<file path="config.mk">
export PLATFORM = asap7
export DESIGN_NAME = booth_seq_mul_flat
export DESIGN_NICKNAME = d
export VERILOG_FILES = /design/src/rtl/booth_seq_mul_if.sv /design/src/rtl/booth_seq_mul.sv /design/src/flat_wrapper.sv
export SDC_FILE = /design/constraint.sdc
export NUM_CORES = 1
export LEC_CHECK = 0
export ABC_AREA = 1
export ABC_CLOCK_PERIOD_IN_PS = 710
export CAP_MARGIN = 20
export CORE_MARGIN = 0.5
export CORE_UTILIZATION = 38
export CORNER = TC
export DETAILED_ROUTE_END_ITERATION = 10
export DONT_BUFFER_PORTS = 1
export GPL_TIMING_DRIVEN = 0
export MAX_ROUTING_LAYER = M5
export SYNTH_ARGS = -nofsm -noshare
export SYNTH_HDL_FRONTEND = slang
export SYNTH_SLANG_ARGS = --single-unit
</file>
<file path="constraint.sdc">
# times in ps, capacitances in fF
create_clock -name clk -period 710 [get_ports clk]
set_input_delay 213 -clock clk [delete_from_list [all_inputs] [get_ports clk]]
set_output_delay 213 -clock clk [all_outputs]
set_load 1 [all_outputs]
</file>
<file path="src/rtl/booth_seq_mul_if.sv">
// Handshake and operand/result bundle for the iterative Booth multiplier.
interface booth_seq_mul_if #(
  parameter int BITWIDTH = 16
);
  logic                    start;
  logic                    is_signed;
  logic [BITWIDTH-1:0]     multiplicand;
  logic [BITWIDTH-1:0]     multiplier;
  logic                    busy;
  logic                    done;
  logic [2*BITWIDTH-1:0]   product;

  // Requester side: issues operands and start, observes status/result.
  modport master (
    output start, is_signed, multiplicand, multiplier,
    input  busy, done, product
  );

  // Multiplier side.
  modport slave (
    input  start, is_signed, multiplicand, multiplier,
    output busy, done, product
  );
endinterface

</file>
<file path="src/rtl/booth_seq_mul.sv">
// Iterative radix-4 Booth multiplier: one Booth digit per clock through a
// single recode/add stage. Multiplicand is pre-shifted by two bits per digit
// and the multiplier window slides right by two, so no barrel shifter needed.
module booth_seq_mul #(
  parameter int BITWIDTH = 16
) (
  input  logic             clk,
  input  logic             rst_n,
  booth_seq_mul_if.slave   bus
);

  localparam int PW = 2 * BITWIDTH;        // accumulator / product width
  localparam int MW = BITWIDTH + 3;        // {ext, ext, B, bit -1}
  localparam int CW = $clog2(BITWIDTH / 2 + 2);

  // Index of the final digit: signed needs BITWIDTH/2 digits, unsigned one
  // more so the zero-extended top digit {0,0,B[MSB]} is applied.
  localparam logic [CW-1:0] LAST_S = CW'(BITWIDTH / 2 - 1);
  localparam logic [CW-1:0] LAST_U = CW'(BITWIDTH / 2);

  typedef enum logic [1:0] {S_IDLE, S_RUN, S_DONE} state_t;

  state_t          state_q, state_d;
  logic            sgn_q, sgn_d;
  logic [PW-1:0]   mcand_q, mcand_d;   // A, extended, shifted left 2 per digit
  logic [MW-1:0]   mplr_q, mplr_d;     // B window, low 3 bits = current digit
  logic [PW-1:0]   acc_q, acc_d;
  logic [CW-1:0]   cnt_q, cnt_d;
  logic [PW-1:0]   prod_q, prod_d;
  logic            done_q, done_d;

  logic [PW-1:0]   pp_mag;
  logic            pp_neg;
  logic [PW-1:0]   sum;
  logic            ext_a, ext_b;
  logic [CW-1:0]   last_cnt;

  // Booth recode of the current digit and the single add/subtract stage.
  always_comb begin
    pp_mag = '0;
    pp_neg = 1'b0;
    case (mplr_q[2:0])
      3'b001, 3'b010: pp_mag = mcand_q;
      3'b011:         pp_mag = mcand_q << 1;
      3'b100: begin
        pp_mag = mcand_q << 1;
        pp_neg = 1'b1;
      end
      3'b101, 3'b110: begin
        pp_mag = mcand_q;
        pp_neg = 1'b1;
      end
      default: begin
        pp_mag = '0;
        pp_neg = 1'b0;
      end
    endcase
    // Subtraction as invert plus carry-in, wrapping modulo 2^PW.
    sum = acc_q + (pp_neg ? ~pp_mag : pp_mag) + {{(PW-1){1'b0}}, pp_neg};
  end

  // Next-state and datapath control.
  always_comb begin
    state_d  = state_q;
    sgn_d    = sgn_q;
    mcand_d  = mcand_q;
    mplr_d   = mplr_q;
    acc_d    = acc_q;
    cnt_d    = cnt_q;
    prod_d   = prod_q;
    done_d   = 1'b0;
    ext_a    = bus.is_signed & bus.multiplicand[BITWIDTH-1];
    ext_b    = bus.is_signed & bus.multiplier[BITWIDTH-1];
    last_cnt = sgn_q ? LAST_S : LAST_U;

    case (state_q)
      S_IDLE: begin
        if (bus.start) begin
          state_d = S_RUN;
          sgn_d   = bus.is_signed;
          mcand_d = {{BITWIDTH{ext_a}}, bus.multiplicand};
          mplr_d  = {ext_b, ext_b, bus.multiplier, 1'b0};
          acc_d   = '0;
          cnt_d   = '0;
        end
      end
      S_RUN: begin
        acc_d   = sum;
        mcand_d = mcand_q << 2;
        mplr_d  = mplr_q >> 2;
        cnt_d   = cnt_q + 1'b1;
        if (cnt_q == last_cnt) begin
          state_d = S_DONE;
          prod_d  = sum;
          done_d  = 1'b1;
        end
      end
      S_DONE: begin
        state_d = S_IDLE;
      end
      default: begin
        state_d = S_IDLE;
      end
    endcase
  end

  // State and datapath registers; reset aborts any operation in flight.
  always_ff @(posedge clk or negedge rst_n) begin
    if (!rst_n) begin
      state_q <= S_IDLE;
      sgn_q   <= 1'b0;
      mcand_q <= '0;
      mplr_q  <= '0;
      acc_q   <= '0;
      cnt_q   <= '0;
      prod_q  <= '0;
      done_q  <= 1'b0;
    end else begin
      state_q <= state_d;
      sgn_q   <= sgn_d;
      mcand_q <= mcand_d;
      mplr_q  <= mplr_d;
      acc_q   <= acc_d;
      cnt_q   <= cnt_d;
      prod_q  <= prod_d;
      done_q  <= done_d;
    end
  end

  assign bus.busy    = (state_q != S_IDLE);
  assign bus.done    = done_q;
  assign bus.product = prod_q;

endmodule
</file>
<file path="src/flat_wrapper.sv">
// flat-port wrapper written by rule: the top's interface ports become plain ports
module booth_seq_mul_flat 
#(
  parameter int BITWIDTH = 16
)
  (clk, rst_n, bus_start, bus_is_signed, bus_multiplicand, bus_multiplier, bus_busy, bus_done, bus_product);
  booth_seq_mul_if #(.BITWIDTH(BITWIDTH)) bus_i ();
  input  logic clk;
  input  logic rst_n;
  input wire logic [$bits(bus_i.start)-1:0] bus_start;
  input wire logic [$bits(bus_i.is_signed)-1:0] bus_is_signed;
  input wire logic [$bits(bus_i.multiplicand)-1:0] bus_multiplicand;
  input wire logic [$bits(bus_i.multiplier)-1:0] bus_multiplier;
  output wire logic [$bits(bus_i.busy)-1:0] bus_busy;
  output wire logic [$bits(bus_i.done)-1:0] bus_done;
  output wire logic [$bits(bus_i.product)-1:0] bus_product;
  assign bus_i.start = bus_start;
  assign bus_i.is_signed = bus_is_signed;
  assign bus_i.multiplicand = bus_multiplicand;
  assign bus_i.multiplier = bus_multiplier;
  assign bus_busy = bus_i.busy;
  assign bus_done = bus_i.done;
  assign bus_product = bus_i.product;
  booth_seq_mul #(.BITWIDTH(BITWIDTH)) u_core (.clk(clk), .rst_n(rst_n), .bus(bus_i));
endmodule
</file>
==> metrics.yaml, run 1 <==
run_status:
  status: "complete, no violations"
final_layout:
  nNetsFinal: 1587
  antenna_cells: 0
  area_growth_pct: 9.23
  final_core_util: 0.419
  drive_above_1_share: 0.113
clock_tree:
  clkTransAtPathRegs_ps: 17
  cts.htree.levels: 4
  clockRootBuffer: "BUFx4"
  cts_resized: 0
  cts_made_buffers: 17
  cts_buffer_depth: 2
  hold_buffers: 0
  cts_setup_buffers: 0
  clock_latency_ps: 95
  cts_tree: "built"
  clock-sinks: 122
critical_path:
  worst-setup-path-type: "reg -> reg"
  startpoint: "u_core.mplr_q[0]"
  cp.arrival_ps: 622
  cp-end-kind: "register"
  r2r-start: "u_core.mplr_q[0]"
  crit_path_start_kind: "register"
  critical_path_required_ps: 784
  cp_max_fo: 9
min_path:
  min_from: "u_core.mplr_q[17]"
  hp-class: "reg -> reg"
detailed_routing:
  wire_per_inst_um: 2.48
  vias_per_cell: 7.30
  num_vias: 12550
  route.detailed.drc: 0
  drt_wl_total_mm: 4.27
  routed-wl-m3_mm: 2.03
  route.m4.wl_um: 342
  m2_length_mm: 1.79
  dr.pass1.iters: 4
  first_iter_violations: 209
  antenna_left: 0
synthesis:
  syn_avg_cell_area_um2: 0.121
  synth_top_area_share: 0.271
  synthTopCellsByCount: "236 x INVx1, 206 x AOI21x1, 180 x NOR2x1, 164 x OAI21x1, 155 x NAND2x1"
  syn_area_um2: 171
  yosys.area.top_type: "DFFASRHQNx1"
  synth_cells: 1410
  synth_seq_area_share: 0.271
  yosysMostFrequentCell: "INVx1"
  ys.warnings.count: 1
  synth_comb_area_leader: "compound AO/OA/AOI/OAI gates"
  synth_cell_type_count: 33
  ys.flop_type: "DFFASRHQNx1"
  async_reset_ff_frac: 1.00
  ys_seq_elements: 122
  synth-compound-area-share: 0.346
  synthSimpleGateAreaFrac: 0.263
  synth_fa_ha_area_frac: 0.00119
  synth_xor_area_frac: 0.0264
  netlist_top_cells_area: "DFFASRHQNx1 27%, AOI21x1 14%, OAI21x1 11%"
floorplan:
  rows: 78
  die_w_um: 22.2
  fp.dieH_um: 22.2
  start_util: 0.383
  ios: 70
  dieArea_um2: 493
  core_area_um2: 446
global_routing:
  grt.overflow.total: 0
  grt_pass1_vias: 11217
  grt_max_degree: 123
  track_usage: 0.141
  grt_pass1_wl_mm: 6.42
timing:
  final-setup-viol-count: 0
  final.setup.tns_ps: 0
  min_period_over_period: 0.773
  finClkSkew_ps: 9.86
  min_period_ps: 549
  slew_violations: 0
  tightest_slew_ps: 238
  fmax_mhz: 1820
  rsz0062_at_grt: "false"
  hold_viol: 0
  relSlewSlack: 0.255
place:
  io_buffer_count: 0
  dp_hpwl_mm: 3.53
  place_congestion: 0.655
run:
  cap_viol_max_count: 0
[state kept, by name (all words and copies together), names as in the netlist]
register,cells
u_core.mcand_q,32
u_core.bus.product,32
u_core.cnt_q,4
u_core.sgn_q,1
u_core.mplr_q,18
u_core.state_q,2
u_core.bus.done,1
u_core.acc_q,32
[metal layers]
layer / vias up / track usage / share of wire
M7: - / - / 0
M6: 0 / - / 0
M5: 0 / 0.0298 / 0.024
M4: 80 / 0.0283 / 0.080
M3: 573 / 0.207 / 0.48
M2: 7126 / 0.268 / 0.42
M1: 4771 / - / -
[critical path: stages (launching register included)]
cell and delay, ps:
DFFASRHQNx1 68, BUFx12f 28, AND2x2 26, OAI21x1 56, OAI21x1 28, XOR2x2 39, FAx1 48, INVx1 31
NAND3x1 27, OAI21x1 28, NAND3x1 40, INVx2 21, NOR2x1 14, XOR2x2 32, NAND2x1 12, OA21x2 24
[through the flow]
stage | hold WS [ps] | instances | instance area, um2 | setup WS, ps
2_1_floorplan | 66.1 | 1531 | 176 | 223
3_3_place_gp | 67.8 | 1687 | 181 | 174
3_5_place_dp | 68.7 | 1687 | 181 | 170
4_1_cts | 68.4 | 1719 | 187 | 163
5_1_grt | 70.0 | 1719 | 187 | 147
6_report | 68.4 | 1719 | 187 | 161
[worst paths after layout]
path	cells past startpoint	to	slack [ps]
worst min-delay path	2	u_core.mplr_q[17]	68
min in group asynchronous	0	u_core.mcand_q[28]	106
worst min register to register	2	u_core.mplr_q[17]	68
worst max register to register	15	u_core.bus.product[12]	161
max in group asynchronous	0	u_core.acc_q[9]	533
worst max-delay path	15	u_core.bus.product[12]	161
[logic make-up (layout without fill, tap and decap cells)]
group           after synthesis  count (layout)
simple gates                442             442
xor+xnor                     28              28
buf+inv                     294             326
flops                       122             122
compound gates              522             522
other cells                   1             122
fa+ha+maj                     1               1
[layout make-up]
cell class / instances / area (um2)
Tap cell: 156 / 4.55
Multi-Input combinational cell: 993 / 109
Inverter: 239 / 10.5
Buffer: 55 / 5.25
Fill cell: 2286 / 259
Clock buffer: 20 / 3.82
Tie cell: 122 / 5.34
Sequential cell: 122 / 46.2
Clock inverter: 12 / 2.11
[layout by cell type (no fill, tap or decap), types with 2 or more instances in the layout]
cell type and count:
AO21x1 76, BUFx3 6, NAND2x1 155, NOR2x2 8, NAND3x1 70, AO22x1 3, TIEHIx1 122, BUFx4f 2
AND2x2 9, INVx6 4, AO221x1 18, BUFx12f 2, OAI21x1 164, INVx3 3, AND3x1 7, DFFASRHQNx1 122
BUFx2 36, AO32x1 7, NAND2x2 7, NOR3x1 5, INVx4 2, BUFx4 2, INVx1 236, BUFx10 17
OAI22x1 14, XOR2x2 25, CKINVDCx5p33 3, AOI21x1 206, BUFx6f 9, OA21x2 34, NOR2x1 180, XNOR2x2 2
Power of run 1 is left out: the tool's default activity adds up to more than one toggle a clock period on the data nets, which glitch-free logic cannot reach.
==> run 2, diff against run 1 <==
- ABC_AREA: 1 -> 0
- ABC_CLOCK_PERIOD_IN_PS: 710 -> 520
- clock period: 710 -> 520 ps (I/O delays scaled with it)
==> metrics.yaml, run 2 <==
clock_tree:
  clock_latency_ps: 86  # -8 ps
  cts_buffer_depth: 2  # unchanged
  hold_buffers: 0  # unchanged
  clock-sinks: 122  # unchanged
  clockRootBuffer: "BUFx4"
  cts_tree: "built"
  cts_made_buffers: 17  # unchanged
  clkTransAtPathRegs_ps: 16  # about the same
  cts.htree.levels: 4  # unchanged
floorplan:
  start_util: 0.382  # -0.00144
  rows: 71  # -9.0%
  die_w_um: 20.2  # -9.0%
  core_area_um2: 367  # -18%
  dieArea_um2: 409  # -17%
  fp.dieH_um: 20.2  # -9.0%
  ios: 70  # unchanged
synthesis:
  synthTopCellsByCount: "122 x DFFASRHQNx1, 112 x INVx1, 64 x NAND2x1, 63 x XNOR2x2, 52 x OA21x2"
  synth_seq_area_share: 0.329  # +0.0589
  yosysMostFrequentCell: "DFFASRHQNx1"
  ys.warnings.count: 1  # unchanged
  syn_avg_cell_area_um2: 0.141  # +16%
  ys_seq_elements: 122  # unchanged
  netlist_top_cells_area: "DFFASRHQNx1 33%, XNOR2x2 7.2%, XOR2x2 4.2%"
  yosys.area.top_type: "DFFASRHQNx1"
  synth_top_area_share: 0.329  # +0.0589
  synth_cells: 994  # -30%
  async_reset_ff_frac: 1.00  # unchanged
  synth_cell_type_count: 38  # +15%
  syn_area_um2: 140  # -18%
  ys.flop_type: "DFFASRHQNx1"
place:
  place_congestion: 0.625  # -4.7%
  io_buffer_count: 0  # unchanged
  place_inst: 1257  # -25%
  dp_hpwl_mm: 2.52  # -29%
timing:
  final-setup-viol-count: 0  # unchanged
  whs_ps: 46.3  # -22.0 ps
  finClkSkew_ps: 5.55  # -4.31 ps
  slew_violations: 0  # unchanged
  relSlewSlack: 0.449  # +0.194
  min_period_ps: 512  # -36.6 ps
  fmax_mhz: 1950  # +7.1%
  tightest_slew_ps: 176  # -62.1 ps
  hold_viol: 0  # unchanged
  final.setup.tns_ps: 0  # unchanged
  min_period_over_period: 0.985  # +0.212
detailed_routing:
  first_iter_violations: 265  # +27%
  wire_per_inst_um: 2.52  # +1.3%
  vias_per_cell: 7.72  # +5.7%
  antenna_left: 0  # unchanged
  num_vias: 10074  # -20%
  dr.pass1.iters: 5  # +1
  route.detailed.drc: 0  # unchanged
  drt_wl_total_mm: 3.28  # -23%
min_path:
  hp-class: "in -> async"
critical_path:
  cp-end-kind: "register"
  cp_max_fo: 10  # +1
  critical_path_required_ps: 586  # -198 ps
  crit_path_start_kind: "register"
  worst-setup-path-type: "reg -> reg"
  timing.reg2reg.worst_path_depth: 13  # -2
  cp.arrival_ps: 578  # -44 ps
global_routing:
  track_usage: 0.127  # -0.0140
  grt_pass1_wl_mm: 4.97  # -23%
  grt.overflow.total: 0  # unchanged
  grt_pass1_vias: 8973  # -20%
  grt_max_degree: 123  # unchanged
final_layout:
  antenna_cells: 0  # unchanged
  drive_above_1_share: 0.353  # +0.241
  area_growth_pct: 11.8
  fin_cells: 1305  # -24%
  layout_common_cells: "122 x DFFASRHQNx1, 122 x TIEHIx1, 111 x INVx1, 63 x NAND2x1, 63 x XNOR2x2"
  nNetsFinal: 1187  # -25%
run_status:
  status: "complete, no violations"
run:
  cap_viol_max_count: 0  # unchanged
[run 2: cell count changes after synthesis, sizes merged, moves of 45 or more]
| cell | delta |
|---|---|
| AOI21 | -162 |
| NOR2 | -168 |
| NAND3 | -64 |
| OAI21 | -147 |
| INV | -127 |
| OR3 | +45 |
| XNOR2 | +63 |
| NAND2 | -98 |
[run 2: final cells by class]
cell class | count | area, um2
Fill cell | 1907 | 211
Multi-Input combinational cell | 696 | 84.4
Sequential cell | 122 | 46.2
Tie cell | 122 | 5.34
Buffer | 61 | 5.10
Inverter | 112 | 4.91
Tap cell | 142 | 4.14
Clock buffer | 20 | 3.92
Timing Repair Buffer | 18 | 1.63
Clock inverter | 12 | 1.28
[run 2: logic make-up after synthesis]
family	count (synthesis)	share of synthesized area
AND/OR/NAND/NOR	251	0.166
buffers and inverters	175	0.0705
AO/OA/AOI/OAI	318	0.293
adder cells (fa/ha/maj)	24	0.0230
other	1	0.000312
XOR/XNOR	103	0.118
flip-flops	122	0.329
[run 2: timing repair]
item	CTS	global route
cloned	0	0
gates resized for setup	7	9
setup buffers	5	13
endpoints found under the setup margin	8	13
pin swaps	5	8
[run 2: path summary, 6_finish.rpt]
| path | startpoint | to | slack (ps) |
|---|---|---|---|
| worst max-delay path | u_core.mplr_q[2] | u_core.acc_q[30] | 8 |
| worst min-delay path | rst_n | u_core.bus.product[30] | 46 |
| worst max register to register | u_core.mplr_q[2] | u_core.acc_q[30] | 8 |
| worst min register to register | u_core.mplr_q[10] | u_core.mplr_q[10] | 56 |
| max in group asynchronous | rst_n | u_core.mcand_q[2] | 412 |
| min in group clk | u_core.mplr_q[10] | u_core.mplr_q[10] | 56 |
[run 2: per-layer routing]
metal / vias to the layer above / GRT usage / routed length, um
M6: 0 / - / 0
M1: 3715 / - / -
M4: 42 / 0.0255 / 258
M3: 493 / 0.188 / 1550
M7: - / - / 0
M2: 5824 / 0.248 / 1410
M5: 0 / 0.0188 / 56
[run 2: critical path, cell delays in order, from the launching register on]
cell and delay, ps:
DFFASRHQNx1 55, BUFx3 28, BUFx4f 29, XOR2x2 37, AO221x1 40, FAx1 38, AO33x2 56, OA31x2 29
OA31x2 28, OA211x2 34, BUFx6f 21, OA211x2 33, XOR2x2 35, AO32x1 24
[run 2: per-stage QoR]
stage	area, um2	util	worst slack [ps]
detailed placement	150	0.408	-27.3
global placement	150	0.408	-23.7
floorplan	146	-	9.83
finish	157	0.427	7.93
global route	157	0.427	-0.146
CTS	156	0.423	0.238
Power of run 2 is left out for the same reason.
==> run 3, diff against run 2 <==
--- a/config.mk
+++ b/config.mk
@@ -11,3 +11,3 @@
 export CORE_MARGIN = 0.5
-export CORE_UTILIZATION = 38
+export CORE_UTILIZATION = 35
 export CORNER = TC
@@ -17,2 +17,3 @@
 export MAX_ROUTING_LAYER = M5
+export PLACE_DENSITY = 0.59
 export SYNTH_ARGS = -nofsm -noshare
--- a/constraint.sdc
+++ b/constraint.sdc
@@ -4,2 +4,2 @@
 set_output_delay 156 -clock clk [all_outputs]
-set_load 1 [all_outputs]
+set_load 10 [all_outputs]
==> metrics.yaml, run 3 (same netlist as run 2, synthesis figures left out) <==
place:
  io_buffer_count: 0  # unchanged
  dp_hpwl_mm: 2.56  # +1.7%
  place_congestion: 0.604  # -3.4%
floorplan:
  start_util: 0.352  # -0.0303
  die_w_um: 21.0  # +4.0%
  rows: 74  # +4.2%
  core_area_um2: 399  # +8.6%
  ios: 70  # unchanged
  fp.dieH_um: 21.0  # +4.0%
  dieArea_um2: 442  # +8.1%
global_routing:
  use_m2: 0.235  # -0.0133
  grt_pass1_wl_mm: 5.01  # +0.91%
  grt.overflow.total: 0  # unchanged
  grt_pass1_vias: 8913  # -0.67%
  grt_util_m3: 0.178  # -0.00975
  globalRoute.busiestLayer: "M2"
  track_usage: 0.121  # -0.00654
  grt_max_degree: 123  # unchanged
  use_m4: 0.0251  # -0.000385
final_layout:
  nNetsFinal: 1181  # -0.51%
  drive_above_1_share: 0.349  # -0.00478
  area_growth_pct: 11.5
  final_core_util: 0.392  # -0.0351
  layout_common_cells: "122 x DFFASRHQNx1, 122 x TIEHIx1, 111 x INVx1, 64 x NAND2x1, 63 x XNOR2x2"
  antenna_cells: 0  # unchanged
clock_tree:
  cts_tree: "built"
  clock_latency_ps: 86  # about the same
  cts_made_buffers: 17  # unchanged
  clkTransAtPathRegs_ps: 14  # about the same
  clock-sinks: 122  # unchanged
  cts_buffer_depth: 2  # unchanged
  cts.htree.levels: 4  # unchanged
  clockRootBuffer: "BUFx4"
run:
  cap_viol_max_count: 0  # unchanged
timing:
  fmax_mhz: 1950  # about the same
  finClkSkew_ps: 5.42  # -0.130 ps
  hold_viol: 0  # unchanged
  rsz0062_at_grt: "true"
  tightest_slew_ps: 181  # +4.38 ps
  final-setup-viol-count: 0  # unchanged
  slew_violations: 0  # unchanged
  min_period_over_period: 0.984  # about the same
  relSlewSlack: 0.435  # -0.0137
  min_period_ps: 512  # -0.505 ps
critical_path:
  critical_path_required_ps: 585  # about the same
  cp.arrival_ps: 576  # -2 ps
  crit_path_start_kind: "register"
  worst-setup-path-type: "reg -> reg"
  cp_max_fo: 10  # unchanged
  cp-end-kind: "register"
detailed_routing:
  route.m4.wl_um: 275  # +6.6%
  num_vias: 10150  # +0.75%
  routed-wl-m3_mm: 1.56  # about the same
  drt_wl_total_mm: 3.32  # +1.2%
  vias_per_cell: 7.78  # +0.83%
  m2_length_mm: 1.43  # +1.3%
  first_iter_violations: 310  # +17%
  route.detailed.drc: 0  # unchanged
  dr.pass1.iters: 5  # unchanged
  antenna_left: 0  # unchanged
  wire_per_inst_um: 2.55  # +1.2%
min_path:
  hp-class: "in -> async"
run_status:
  status: "complete, no violations"
==> run 3: changes by cell type in the layout (fill, tap and decap cells not counted), sizes merged <==
cell	delta
INV	-7
BUF	+1
CKINVDC	-1
==> run 3: layout make-up <==
type / instances / area [um2]
inverter: 112 / 4.91
clock inverter: 4 / 0.335
tie: 122 / 5.34
buffer: 62 / 5.19
multi-input combinational: 696 / 84.3
clock buffer: 27 / 4.80
sequential: 122 / 46.2
tap: 148 / 4.32
fill: 1987 / 243
timing repair buffer: 11 / 1.08
==> run 3: final timing paths <==
kind | cells after the start | slack [ps] | endpoint | start
min reg2reg | 1 | 57 | u_core.mplr_q[12] | u_core.mplr_q[12]
min in group clk | 1 | 57 | u_core.mplr_q[12] | u_core.mplr_q[12]
max | 14 | 8 | u_core.acc_q[30] | u_core.mplr_q[1]
max reg2reg | 14 | 8 | u_core.acc_q[30] | u_core.mplr_q[1]
max in group asynchronous | 0 | 410 | u_core.mcand_q[11] | rst_n
min | 0 | 48 | u_core.bus.product[28] | rst_n
==> run 3: routing by layer <==
layer / share of wire / up-vias
M2: 0.43 / 5870
M7: 0 / -
M3: 0.47 / 523
M4: 0.083 / 57
M6: 0 / 0
M1: - / 3700
M5: 0.018 / 0
==> run 3: through the flow <==
stage	hold WS (ps)	cells	instance area [um2]	setup slack (ps)	TNS (ps)
after detailed placement	57.3	1263	150	-27.0	-63.9
after CTS	44.1	1298	156	0.376	0
after global routing	40.6	1304	156	-2.28	-2.66
final	48.1	1304	156	8.44	0
after floorplan	55.1	1115	146	9.83	0
after global placement	56.9	1263	150	-23.1	-45.8
==> run 3: repair_timing <==
action                                  in CTS  in global routing
pin swaps                                    4                  3
setup buffers                                5                  6
endpoints found under the setup margin       8                  8
resized for setup                            7                  8
hold buffers                                 0                  0
gates cloned                                 0                  0
==> run 3: critical path, cell delays in order, from the launching register on <==
cell	delay (ps)
DFFASRHQNx1	60
BUFx6f	25
XOR2x2	36
BUFx6f	23
AO221x1	30
BUFx2	23
FAx1	27
AO33x2	55
OA31x2	29
OA31x2	28
OA211x2	35
BUFx6f	22
OA211x2	33
XOR2x2	36
AO32x1	24
Power of run 3 is left out for the same reason.
